File: config.mk
export PLATFORM = ihp-sg13g2
export DESIGN_NAME = hack_cpu_core
export DESIGN_NICKNAME = d
export VERILOG_FILES = /design/src/rtl/hack_isa_pkg.sv /design/src/rtl/hack_alu.sv /design/src/rtl/hack_pc.sv /design/src/rtl/hack_cpu_core.sv
export SDC_FILE = /design/constraint.sdc
export NUM_CORES = 1
export LEC_CHECK = 0
export BUFFER_PORTS_ARGS = -buffer_cell sg13g2_buf_2
export CAP_MARGIN = 20
export CORE_MARGIN = 17
export CORE_UTILIZATION = 40
export CTS_CLUSTER_DIAMETER = 80
export DETAILED_ROUTE_END_ITERATION = 10
export PLACE_DENSITY = 0.63
export SYNTH_ARGS = -nofsm -noshare
export SYNTH_HDL_FRONTEND = slang
export SYNTH_SLANG_ARGS = --single-unit
File: constraint.sdc
create_clock -name clk -period 5.2 [get_ports clk]
set_input_delay 0.52 -clock clk [delete_from_list [all_inputs] [get_ports clk]]
set_output_delay 0.52 -clock clk [all_outputs]
set_load 0.05 [all_outputs]
File: src/rtl/hack_isa_pkg.sv
// Hack ISA shared definitions: instruction field positions, word/address types
// and the decoded instruction view used by the CPU core.
package hack_isa_pkg;

  localparam int BIT_CI  = 15;
  localparam int BIT_A   = 12;
  localparam int COMP_HI = 11;
  localparam int COMP_LO = 6;
  localparam int DEST_A  = 5;
  localparam int DEST_D  = 4;
  localparam int DEST_M  = 3;
  localparam int J_LT    = 2;
  localparam int J_EQ    = 1;
  localparam int J_GT    = 0;

  typedef logic [15:0] hack_word_t;
  typedef logic [14:0] hack_addr_t;

  localparam logic [5:0] COMP_ZERO = 6'b101010;
  localparam logic [5:0] COMP_D    = 6'b001100;
  localparam logic [5:0] COMP_DP1  = 6'b011111;

  // Field layout mirrors the C-instruction bit order so a cast decodes it.
  typedef struct packed {
    logic       is_c;
    logic [1:0] spare;
    logic       a;
    logic [5:0] comp;
    logic       dest_a;
    logic       dest_d;
    logic       dest_m;
    logic       j_lt;
    logic       j_eq;
    logic       j_gt;
  } hack_instr_t;

  function automatic logic jump_taken(hack_instr_t i, logic zr, logic ng);
    return i.is_c & ((i.j_lt & ng) | (i.j_eq & zr) | (i.j_gt & ~zr & ~ng));
  endfunction

endpackage

File: src/rtl/hack_alu.sv
// Existing Hack 16-bit ALU: optional zero/negate of each operand, add or AND,
// optional output negate, plus zero and negative flags.
module hack_alu
  import hack_isa_pkg::*;
(
  input  hack_word_t x,
  input  hack_word_t y,
  input  logic       zx,
  input  logic       nx,
  input  logic       zy,
  input  logic       ny,
  input  logic       f,
  input  logic       no,
  output hack_word_t o,
  output logic       zr,
  output logic       ng
);

  hack_word_t x_z, x_n, y_z, y_n, r;

  // NOTE: every always_comb output gets a value on every path, so no latch is inferred.
  always_comb begin
    x_z = zx ? '0 : x;
    x_n = nx ? ~x_z : x_z;
    y_z = zy ? '0 : y;
    y_n = ny ? ~y_z : y_z;
    r   = f ? (x_n + y_n) : (x_n & y_n);
    o   = no ? ~r : r;
  end

  assign zr = (o == '0);
  assign ng = o[15];

endmodule

File: src/rtl/hack_pc.sv
// Program counter: async reset, then stall hold, then jump load, else increment
// (15-bit wrap-around).
module hack_pc
  import hack_isa_pkg::*;
#(
  parameter hack_addr_t RESET_PC = 15'h0000
) (
  input  logic       clk,
  input  logic       reset,
  input  logic       mem_ready,
  input  logic       load,
  input  hack_addr_t load_value,
  output hack_addr_t pc
);

  // NOTE: sequential state uses non-blocking assignments so all registers see pre-edge values.
  always_ff @(posedge clk or posedge reset) begin
    if (reset) begin
      pc <= RESET_PC;
    end else if (!mem_ready) begin
      pc <= pc;
    end else if (load) begin
      pc <= load_value;
    end else begin
      pc <= pc + 15'd1;
    end
  end

endmodule

File: src/rtl/hack_cpu_core.sv
// Hack CPU: decodes A/C instructions, holds A and D, drives the ALU and the
// data-RAM interface, and sequences the PC through hack_pc.
module hack_cpu_core
  import hack_isa_pkg::*;
#(
  parameter hack_addr_t RESET_PC = 15'h0000
) (
  input  logic       clk,
  input  logic       reset,
  input  hack_word_t instruction,
  input  hack_word_t in_m,
  input  logic       mem_ready,
  output hack_word_t out_m,
  output logic       write_m,
  output hack_addr_t address_m,
  output hack_addr_t pc
);

  hack_instr_t ins;
  hack_word_t  a_reg;
  hack_word_t  d_reg;
  hack_word_t  alu_y;
  hack_word_t  alu_o;
  logic        alu_zr;
  logic        alu_ng;
  logic        take;

  assign ins   = hack_instr_t'(instruction);
  assign alu_y = ins.a ? in_m : a_reg;

  hack_alu u_alu (
    .x  (d_reg),
    .y  (alu_y),
    .zx (ins.comp[5]),
    .nx (ins.comp[4]),
    .zy (ins.comp[3]),
    .ny (ins.comp[2]),
    .f  (ins.comp[1]),
    .no (ins.comp[0]),
    .o  (alu_o),
    .zr (alu_zr),
    .ng (alu_ng)
  );

  assign out_m     = alu_o;
  // Reset suppresses the strobe so an aborted instruction never reaches RAM.
  assign write_m   = ins.is_c & ins.dest_m & ~reset;
  assign address_m = a_reg[14:0];
  assign take      = jump_taken(ins, alu_zr, alu_ng);

  always_ff @(posedge clk or posedge reset) begin
    if (reset) begin
      a_reg <= '0;
      d_reg <= '0;
    end else if (mem_ready) begin
      if (!ins.is_c) begin
        a_reg <= instruction;
      end else begin
        if (ins.dest_a) a_reg <= alu_o;
        if (ins.dest_d) d_reg <= alu_o;
      end
    end
  end

  // Jump target is taken from A before this edge's write-back.
  hack_pc #(.RESET_PC(RESET_PC)) u_pc (
    .clk        (clk),
    .reset      (reset),
    .mem_ready  (mem_ready),
    .load       (take),
    .load_value (a_reg[14:0]),
    .pc         (pc)
  );

endmodule

# ---- Word-level counts from Yosys, hierarchy flattened
# Cells that the tools add are included.
dict set report totals {
  ram_bits 0
  out_inout_bits 47
  ff_bits 47
  rom_bits 0
  latchBits 0
  inputBits 35
  mem_count 0
  elab_cells 35
}
dict set report classes {
  shift 0
  eq_ne 1
  n_div 0
  mul 0
  n_bitwise 16
  magnitude_cmp 0
  add_sub_neg 2
  n_mux 10
  n_reduce_logical 3
}
# op count
set ops {}
lappend ops {{$mux 16} 9}
lappend ops {{$not 16->16} 3}
lappend ops {{$add 16x16->16} 1}
lappend ops {{$and 16x16->16} 1}
lappend ops {{$logic_not 16->1} 1}
lappend ops {{$add 15x1->15 const B} 1}
lappend ops {{$mux 15} 1}
lappend ops {{$and 1x1->1} 7}
lappend ops {{$not 1->1} 3}
lappend ops {{$reduce_and 3->1} 1}
lappend ops {{$ne 2x2->1 const B} 1}
lappend ops {{$or 1x1->1} 2}
lappend ops {{$reduce_and 2->1} 1}

# ---- Longest topological paths before layout
# Gate-level depths: netlist of run 1.
dict set report depth {
  word_depth 15
  depth_mapped 22
  depth_no_buf 16
}

# ---- Cells and area by module
# Synthesis of run 1 repeated with hierarchy kept, for this count alone.
dict set report unflattened {
  hier_cells 605
  hier_area_um2 8109.4
}
# mod seq_area_each_um2 area_per_inst_um2 instances cells_per_inst
set by_module_without_submodules {}
lappend by_module_without_submodules {hack_alu 0.0 3263.9 1 302}
lappend by_module_without_submodules {hack_cpu_core 1567.6 3089.4 1 178}
lappend by_module_without_submodules {hack_pc 734.8 1756.2 1 125}

# ---- Worst setup path before layout of run 1
# No wires, ideal clock.
dict set report synth_path {
  path_type {input to register}
  from {input instruction[12]}
  to {register u_pc.pc[1]}
  path_slack_ns 1.883
  n_path_buf 4
  arrival_ns 3.194
  path_stages 19
  cell_sequence {buf_4 mux2_1 mux2_1 nor4_2 or4_1 nand2_2 o21ai_1 buf_4 nand3_1 o21ai_1 mux2_1 nor4_2 or4_1 or4_1 or3_1 buf_4 buf_8 nand4_1 nand3b_1}
}
dict set report synth_via {
  elab_chain_cells 15
}
# element line_no
set synth_rtl {}
lappend synth_rtl {{start: declaration} hack_cpu_core.sv:10} ;# input hack_word_t instruction,
lappend synth_rtl {{$mux 16 *} hack_cpu_core.sv:29} ;# assign alu_y = ins.a ? in_m : a_reg;
lappend synth_rtl {{$mux 16 *} hack_alu.sv:25} ;# y_z = zy ? '0 : y;
lappend synth_rtl {{$not 16->16} hack_alu.sv:26} ;# y_n = ny ? ~y_z : y_z;
lappend synth_rtl {{$mux 16 *} hack_alu.sv:26}
lappend synth_rtl {{$add 16x16->16 or $and 16x16->16 (tied branches)} hack_alu.sv:27} ;# r = f ? (x_n + y_n) : (x_n & y_n);
lappend synth_rtl {{$mux 16 *} hack_alu.sv:27}
lappend synth_rtl {{$not 16->16} hack_alu.sv:28} ;# o = no ? ~r : r;
lappend synth_rtl {{$mux 16 *} hack_alu.sv:28}
lappend synth_rtl {{via out_m[8]} hack_cpu_core.sv:13} ;# output hack_word_t out_m,
lappend synth_rtl {{$logic_not 16->1 *} hack_alu.sv:31} ;# assign zr = (o == '0);
lappend synth_rtl {{$not 1->1} hack_isa_pkg.sv:38} ;# return i.is_c & ((i.j_lt & ng) | (i.j_eq & zr) | (i.j_gt & ~zr & ~ng));
lappend synth_rtl {{$and 1x1->1 (2 in series)} hack_isa_pkg.sv:38}
lappend synth_rtl {{$or 1x1->1 *} hack_isa_pkg.sv:38}
lappend synth_rtl {{$and 1x1->1 *} hack_isa_pkg.sv:38}
lappend synth_rtl {{$mux 15 *} hack_pc.sv:22} ;# end else if (load) begin
lappend synth_rtl {{end signal: assignment} hack_pc.sv:21} ;# pc <= pc;
lappend synth_rtl {{end signal: assignment} hack_pc.sv:23} ;# pc <= load_value;
lappend synth_rtl {{end signal: assignment} hack_pc.sv:25} ;# pc <= pc + 15'd1;
lappend synth_rtl {{end: declaration} hack_pc.sv:13} ;# output hack_addr_t pc
# Mark *: on every way through the listed nets, which the timed path passes. The rest lies on a longest branch.
# A chain may end at the register's enable or synchronous reset.

# ---- Worst setup path after layout of run 1
dict set report layout_path {
  from {input instruction[8]}
  to {register u_pc.pc[3]}
}
dict set report layout_via {
  elab_chain_cells 12
}
# element line_no
set layout_rtl {}
lappend layout_rtl {{$mux 16 *} hack_alu.sv:26}
lappend layout_rtl {{$add 16x16->16 or $and 16x16->16 (tied branches)} hack_alu.sv:27}
lappend layout_rtl {{$mux 16 *} hack_alu.sv:27}
lappend layout_rtl {{$not 16->16} hack_alu.sv:28}
lappend layout_rtl {{$mux 16 *} hack_alu.sv:28}
lappend layout_rtl {{$logic_not 16->1} hack_alu.sv:31}
lappend layout_rtl {{$not 1->1} hack_isa_pkg.sv:38}
lappend layout_rtl {{$and 1x1->1 (2 in series)} hack_isa_pkg.sv:38}
lappend layout_rtl {{$or 1x1->1 *} hack_isa_pkg.sv:38}
lappend layout_rtl {{$and 1x1->1 *} hack_isa_pkg.sv:38}
lappend layout_rtl {{$mux 15 *} hack_pc.sv:22}
# Mark *: on every way between the ends. The rest lies on a longest branch, timed or not.

==> results of run 1 <==
==> metrics by stage <==
| stage | instance area [µm²] | hold WS (ns) | utilization | cells | setup slack [ns] |
|---|---|---|---|---|---|
| 2_1_floorplan | 9360 | 0.2605 | - | 710 | 1.883 |
| 3_3_place_gp | 9707 | 0.2783 | 0.4314 | 780 | 1.265 |
| 3_5_place_dp | 9707 | 0.2801 | 0.4314 | 780 | 1.117 |
| 4_1_cts | 9925 | 0.2877 | 0.4411 | 790 | 1.292 |
| 5_1_grt | 9925 | 0.3049 | 0.4411 | 790 | 0.9752 |
| 6_report | 9925 | 0.2895 | 0.4411 | 790 | 1.230 |
==> power breakdown <==
group | internal, mW | switching (mW)
logic | 0.390 | 0.678
clock network | 0.128 | 0.0894
registers | 0.673 | 0.0866
total | 1.19 | 0.854
==> kinds of logic (layout without fill, tap and decap cells) <==
group / Yosys count / in the layout
compound gates: 157 / 157
xor+xnor: 52 / 52
buf+inv: 89 / 169
flops: 47 / 47
mux: 36 / 36
simple gates: 329 / 329
==> worst min-delay path, cell delays in order (launching register included) <==
cell	delay (ns)
dfrbpq_1	0.18
nand2_1	0.04
o21ai_1	0.04
==> layer usage <==
metal   share of wire  GRT usage
Metal3           0.46     0.1360
Metal4          0.029  0.0005133
Metal2           0.51     0.1982
Metal5         0.0016          0
==> layout make-up <==
type	instances	area share
sequential	47	0.2320
clock buffer	9	0.02139
multi-input combinational	574	0.6179
timing repair buffer	141	0.1179
clock inverter	1	0.0005484
inverter	18	0.01024
==> Yosys cell counts, drive strengths merged, types with 6 or more instances <==
cell type and instances:
nand2 84, buf 71, o21ai 54, nor2 48, dfrbpq 47, xnor2 46
a21oi 42, mux2 35, nand3b 29, nand2b 28, a22oi 26, nand4 22
a221oi 21, and2 21, nor2b 20, nor3 20, inv 18, nand3 18
a21o 14, or2 9, and3 8, and4 6, or3 6, xor2 6
==> final timing paths <==
path                                       from  cells past startpoint                       to
max                              instruction[8]                     21   u_pc.pc[3]$_DFFE_PP0P_
min                        d_reg[9]$_DFFE_PP0P_                      2     d_reg[9]$_DFFE_PP0P_
max reg2reg                a_reg[0]$_DFFE_PP0P_                     18   u_pc.pc[3]$_DFFE_PP0P_
min reg2reg                d_reg[9]$_DFFE_PP0P_                      2     d_reg[9]$_DFFE_PP0P_
max in group asynchronous                 reset                      4   u_pc.pc[1]$_DFFE_PP0P_
min in group asynchronous                 reset                      2  u_pc.pc[13]$_DFFE_PP0P_
==> results.tsv, run 1 <==
stage	metric	value	unit
cells_and_area	fillerInstances	1437	
yosys	syn_avg_cell_area	13.18	µm²
setup_path	arrival	4.02	ns
setup_path	endpoint_kind	flop	
yosys	ys_ff_latch	47	
pwr	p_per_area	206.1	nW/µm²
setup_path	start_kind	input pin	
floorplanning	die_w	187.0	µm
routing	drt-pass1-iter-count	5	
global_route	overflow	0	
clocking	numCtsBuffers	9	
global_route	grt_antenna_before_repair	0	
routing	via_per_inst	6.701	
yosys	ys.flop_type	dfrbpq_1	
pwr	peakVddDrop	3.320	mV
placed_design	place.gp.congestion	0.5326	
setup_path	max_stage_delay	0.28	ns
setup_path	path_class	input pin to flop	
yosys	synth_cells	710	
clocking	cts_setup_buffers	0	
global_route	grt_pass1_wl	33.72	mm
clocking	root_buffer	buf_8	
setup_path	worstPathMaxFanout	8	
timing	slew_viol_final	0	
clocking	cts_tree	done	
clocking	cts_buffer_depth	2	
routing	detail-route-antenna-nets	0	
routing	vias	5294	
cells_and_area	multi_input_area	6133	µm²
setup_path	critPathTopFamily	buffers and inverters	
timing	fin_crit	3.970	ns
cells_and_area	final_cell_mix	nand2_1 (81), buf_2 (81), buf_1 (60), o21ai_1 (54)	
timing	fin_skew	0.004063	ns
routing	dr_wl_metal4	629	µm
setup_path	crit_slowest_cell	or4_1	
cells_and_area	diodes	0	
yosys	synth_area_leaders	dfrbpq_1 (25%), xnor2_1 (7.1%), mux2_1 (6.8%)	
yosys	yosys.area_share.simple	0.3261	
timing	setup_viol	0	
timing	drv_fanout	0	
pwr	p_leak	826.4	nW
yosys	synth_top_area_share	0.2460	
routing	wl	21.93	mm
floorplanning	fp.dieH	187.0	µm
global_route	grtUsageTotal	0.08208	
placed_design	port_buffers	81	
outcome	status	complete, no violations	
setup_path	rrSetupSlack	1.70	ns
yosys	synth_comb_area_leader	simple AND/OR/NAND/NOR gates	
clocking	cts_sinks	47	
yosys	yosysSeqAreaShare	0.2460	
floorplanning	dieArea	34960	µm²
cells_and_area	drive_gt1_frac	0.1291	
clocking	cts_resized	0	
setup_path	crit_required	5.25	ns
global_route	grt_max_degree	9	
flow_run	maxCapViolCount	0	
timing	fin_tns_setup	0	ns
timing	worst_slew_pin_slew	0.3651	ns
routing	drc	0	
setup_path	crit_chain	buf_2 > inv_1 > buf_1 > buf_1 > buf_1 > a21oi_1 > or2_1 > xnor2_1 > nand3_1 > nor3_1 > a21oi_2 > a221oi_1 > or4_1 > nand3_1 > xnor2_1 > or4_1 > a21oi_2 > buf_1 > buf_1 > a22oi_1 > nand3b_1	
yosys	synth-compound-area-share	0.1765	
routing	wire_per_inst	27.76	µm
yosys	yosysUniqueCellTypes	37	
timing	max_freq	0.2519	GHz
routing	wl_metal2	11.16	mm
clocking	clock_latency	0.17	ns
yosys	synth_area_leader_cell	dfrbpq_1	
floorplanning	io-pin-count	82	
cells_and_area	final_nets	826	
timing	rsz0062_at_grt	no	
floorplanning	taps	0	
timing	hold_violations	0	
setup_path	path_buf_inv	7	
pwr	power.total	2.046	mW
yosys	synthMuxAreaShare	0.07192	
timing	post-route-period-util	0.7636	
cells_and_area	final-seq-area	2302	µm²
cells_and_area	syn2layout_area_growth	6.028	%
min_path	hp-class	flop to flop	
floorplanning	core-area	22500	µm²
clocking	htreeDepth	3	
floorplanning	rows	39	
yosys	yosysWarnings	1	
placed_design	dp.final_hpwl	18.09	mm
floorplanning	initial_core_util	0.4160	
yosys	yosys.area_share.xor_xnor	0.08064	
yosys	synthesis.nets	745	
routing	wl_metal3	10.10	mm
clocking	holdBufCountCts	0	
clocking	clk_pin_slew	0.03	ns
yosys	syn_area	9360	µm²
routing	drt_iter0_drc	394	
setup_path	crit_top_cell	buf_1	
global_route	grt_pass1_vias	5212	
timing	slew_headroom	0.8544	
Power figures use the tool's default switching activity.
==> run 2: changes to the inputs <==
--- a/config.mk
+++ b/config.mk
@@ -5,13 +5,14 @@
 export SDC_FILE = /design/constraint.sdc
 export NUM_CORES = 1
 export LEC_CHECK = 0
+export ABC_AREA = 1
 export BUFFER_PORTS_ARGS = -buffer_cell sg13g2_buf_2
 export CAP_MARGIN = 20
 export CORE_MARGIN = 17
 export CORE_UTILIZATION = 40
 export CTS_CLUSTER_DIAMETER = 80
 export DETAILED_ROUTE_END_ITERATION = 10
-export PLACE_DENSITY = 0.63
+export PLACE_DENSITY = 0.67
 export SYNTH_ARGS = -nofsm -noshare
 export SYNTH_HDL_FRONTEND = slang
 export SYNTH_SLANG_ARGS = --single-unit
==> constraint.sdc (replaced) <==
create_clock -name clk -period 3.55 [get_ports clk]
set_input_delay 0.355 -clock clk [delete_from_list [all_inputs] [get_ports clk]]
set_output_delay 0.355 -clock clk [all_outputs]
set_load 0.05 [all_outputs]
==> results.tsv, run 2 <==
stage	metric	value	unit
outcome	status	complete, no violations	
yosys	ys_ff_latch	47	
cells_and_area	final_cell_mix	nand2_1 (96), buf_2 (81), inv_1 (72), xnor2_1 (64), o21ai_1 (60)	
setup_path	arrival	3.06	ns
routing	wire_per_inst	23.00	µm
yosys	syn_area	7410	µm²
pwr	p_leak	639.6	nW
pwr	power.total	2.277	mW
setup_path	crit_cells	29	
setup_path	start_kind	input pin	
timing	drv_fanout	0	
flow_run	maxCapViolCount	0	
yosys	yosysWarnings	1	
clocking	root_buffer	buf_4	
floorplanning	dieArea	28940	µm²
yosys	synth_top_area_share	0.3107	
cells_and_area	multi_input_area	4253	µm²
routing	detail-route-antenna-nets	0	
placed_design	place_ws	0.3567	ns
yosys	yosysSeqAreaShare	0.3107	
cells_and_area	final_common_cell	nand2_1	
cells_and_area	fillerInstances	1162	
clocking	clk_pin_slew	0.05	ns
setup_path	crit_top_cell	nand2_2	
min_path	min_path_cells	2	
floorplanning	io-pin-count	82	
pwr	peakVddDrop	4.880	mV
timing	worst_slew_pin_slew	0.5310	ns
yosys	syn_avg_cell_area	12.21	µm²
placed_design	port_buffers	81	
cells_and_area	syn2layout_area_growth	10.04	%
cells_and_area	drive_gt1_frac	0.1991	
yosys	yosysUniqueCellTypes	27	
timing	fin_tns_setup	0	ns
timing	rsz0062_at_grt	no	
clocking	cts_buffer_depth	2	
setup_path	endpoint_kind	flop	
setup_path	path_buf_inv	3	
floorplanning	die_w	170.1	µm
clocking	cts_sinks	47	
yosys	synth_cells	607	
clocking	cts_setup_buffers	0	
clocking	numCtsBuffers	9	
setup_path	worstPathMaxFanout	8	
yosys	synth_area_leaders	dfrbpq_1 (31%), xnor2_1 (13%), nand2_1 (9.4%)	
setup_path	crit_required	3.67	ns
clocking	holdBufCountCts	0	
setup_path	max_stage_delay	0.23	ns
setup_path	path_class	input pin to flop	
global_route	grt_max_degree	9	
clocking	cts_tree	done	
timing	slew_headroom	0.7882	
yosys	ys.flop_type	dfrbpq_1	
floorplanning	rows	35	
yosys	synth_area_leader_cell	dfrbpq_1	
yosys	synthesis.nets	642	
pwr	p_per_area	279.3	nW/µm²
cells_and_area	diodes	0	
placed_design	dp.final_hpwl	13.38	mm
timing	slew_viol_final	0	
routing	drc	0	
timing	max_freq	0.3397	GHz
global_route	grt_antenna_before_repair	0	
global_route	grtUsageTotal	0.07634	
floorplanning	initial_core_util	0.4138	
routing	wl	15.94	mm
setup_path	crit_slowest_cell	o21ai_1	
floorplanning	taps	0	
global_route	overflow	0	
clocking	cts_resized	0	
global_route	grt_pass1_wl	25.19	mm
routing	drt_iter0_drc	265	
timing	fin_skew	0.01059	ns
global_route	grt_pass1_vias	3932	
yosys	synth_common_cells	nand2_1 (96), inv_1 (71), xnor2_1 (64)	
cells_and_area	final-seq-area	2302	µm²
setup_path	critPathTopFamily	simple AND/OR/NAND/NOR gates	
timing	fin_crit	2.944	ns
timing	layout_setup_ws	0.6061	ns
clocking	clock_latency	0.24	ns
placed_design	placed_cells	683	
min_path	hp-class	flop to flop	
cells_and_area	final_nets	729	
placed_design	place.gp.congestion	0.4793	
routing	via_per_inst	5.684	
yosys	post-synth-top-count-cell	nand2_1	
floorplanning	fp.dieH	170.1	µm
routing	drt-pass1-iter-count	4	
timing	hold_violations	0	
floorplanning	core-area	17910	µm²
routing	vias	3939	
timing	setup_viol	0	
cells_and_area	final_cells	693	
timing	post-route-period-util	0.8293	
setup_path	ff2ff_path_depth	28	
clocking	htreeDepth	3	
==> run 2: final cells by class <==
class | count | area share
multi-input cells | 438 | 0.5216
clock inverters | 1 | 0.0006676
repair buffers | 122 | 0.1266
inverters | 76 | 0.05274
clock buffers | 9 | 0.01602
flip-flops and latches | 47 | 0.2824
==> run 2: path summary, 6_finish.rpt <==
kind                       slack, ns                      to                  from
hold / removal                  0.30    d_reg[1]$_DFFE_PP0P_  d_reg[1]$_DFFE_PP0P_
min in group asynchronous       0.49    a_reg[2]$_DFFE_PP0P_                 reset
hold reg to reg                 0.30    d_reg[1]$_DFFE_PP0P_  d_reg[1]$_DFFE_PP0P_
setup / recovery                0.61  u_pc.pc[7]$_DFFE_PP0P_       instruction[12]
max in group asynchronous       2.30    a_reg[5]$_DFFE_PP0P_                 reset
setup reg to reg                0.62  u_pc.pc[7]$_DFFE_PP0P_  a_reg[0]$_DFFE_PP0P_
==> run 2: logic make-up after synthesis <==
family          count (synthesis)  share of synthesized area
xor+xnor                       70                     0.1371
simple gates                  258                     0.2955
mux                             4                   0.009794
flops                          47                     0.3107
compound gates                106                     0.1315
buf+inv                       122                     0.1153
==> run 2: per-stage QoR <==
step	utilization	hold slack (ns)	instance area (µm²)
detailed placement	0.4477	0.2846	8018
CTS	0.4553	0.2980	8154
finish	0.4553	0.3005	8154
floorplan	-	0.2680	7410
global route	0.4553	0.2993	8154
global placement	0.4477	0.2825	8018
==> run 2: tightest hold or removal path, cell delays in order (launching register included) <==
cell      delay [ns]
dfrbpq_1        0.19
nand2_1         0.04
o21ai_1         0.04
==> run 2: report_power, final <==
part / internal [mW] / switching, mW / total (mW)
Clock: 0.0944 / 0.126 / 0.221
Sequential: 0.910 / 0.0672 / 0.977
Combinational: 0.354 / 0.725 / 1.08
Total: 1.36 / 0.918 / 2.28
==> run 2: metal layers <==
| metal | global-route usage | routed length [µm] |
|---|---|---|
| Metal5 | 0 | 9 |
| Metal4 | 0.001101 | 800 |
| Metal3 | 0.1165 | 6755 |
| Metal2 | 0.1969 | 8376 |
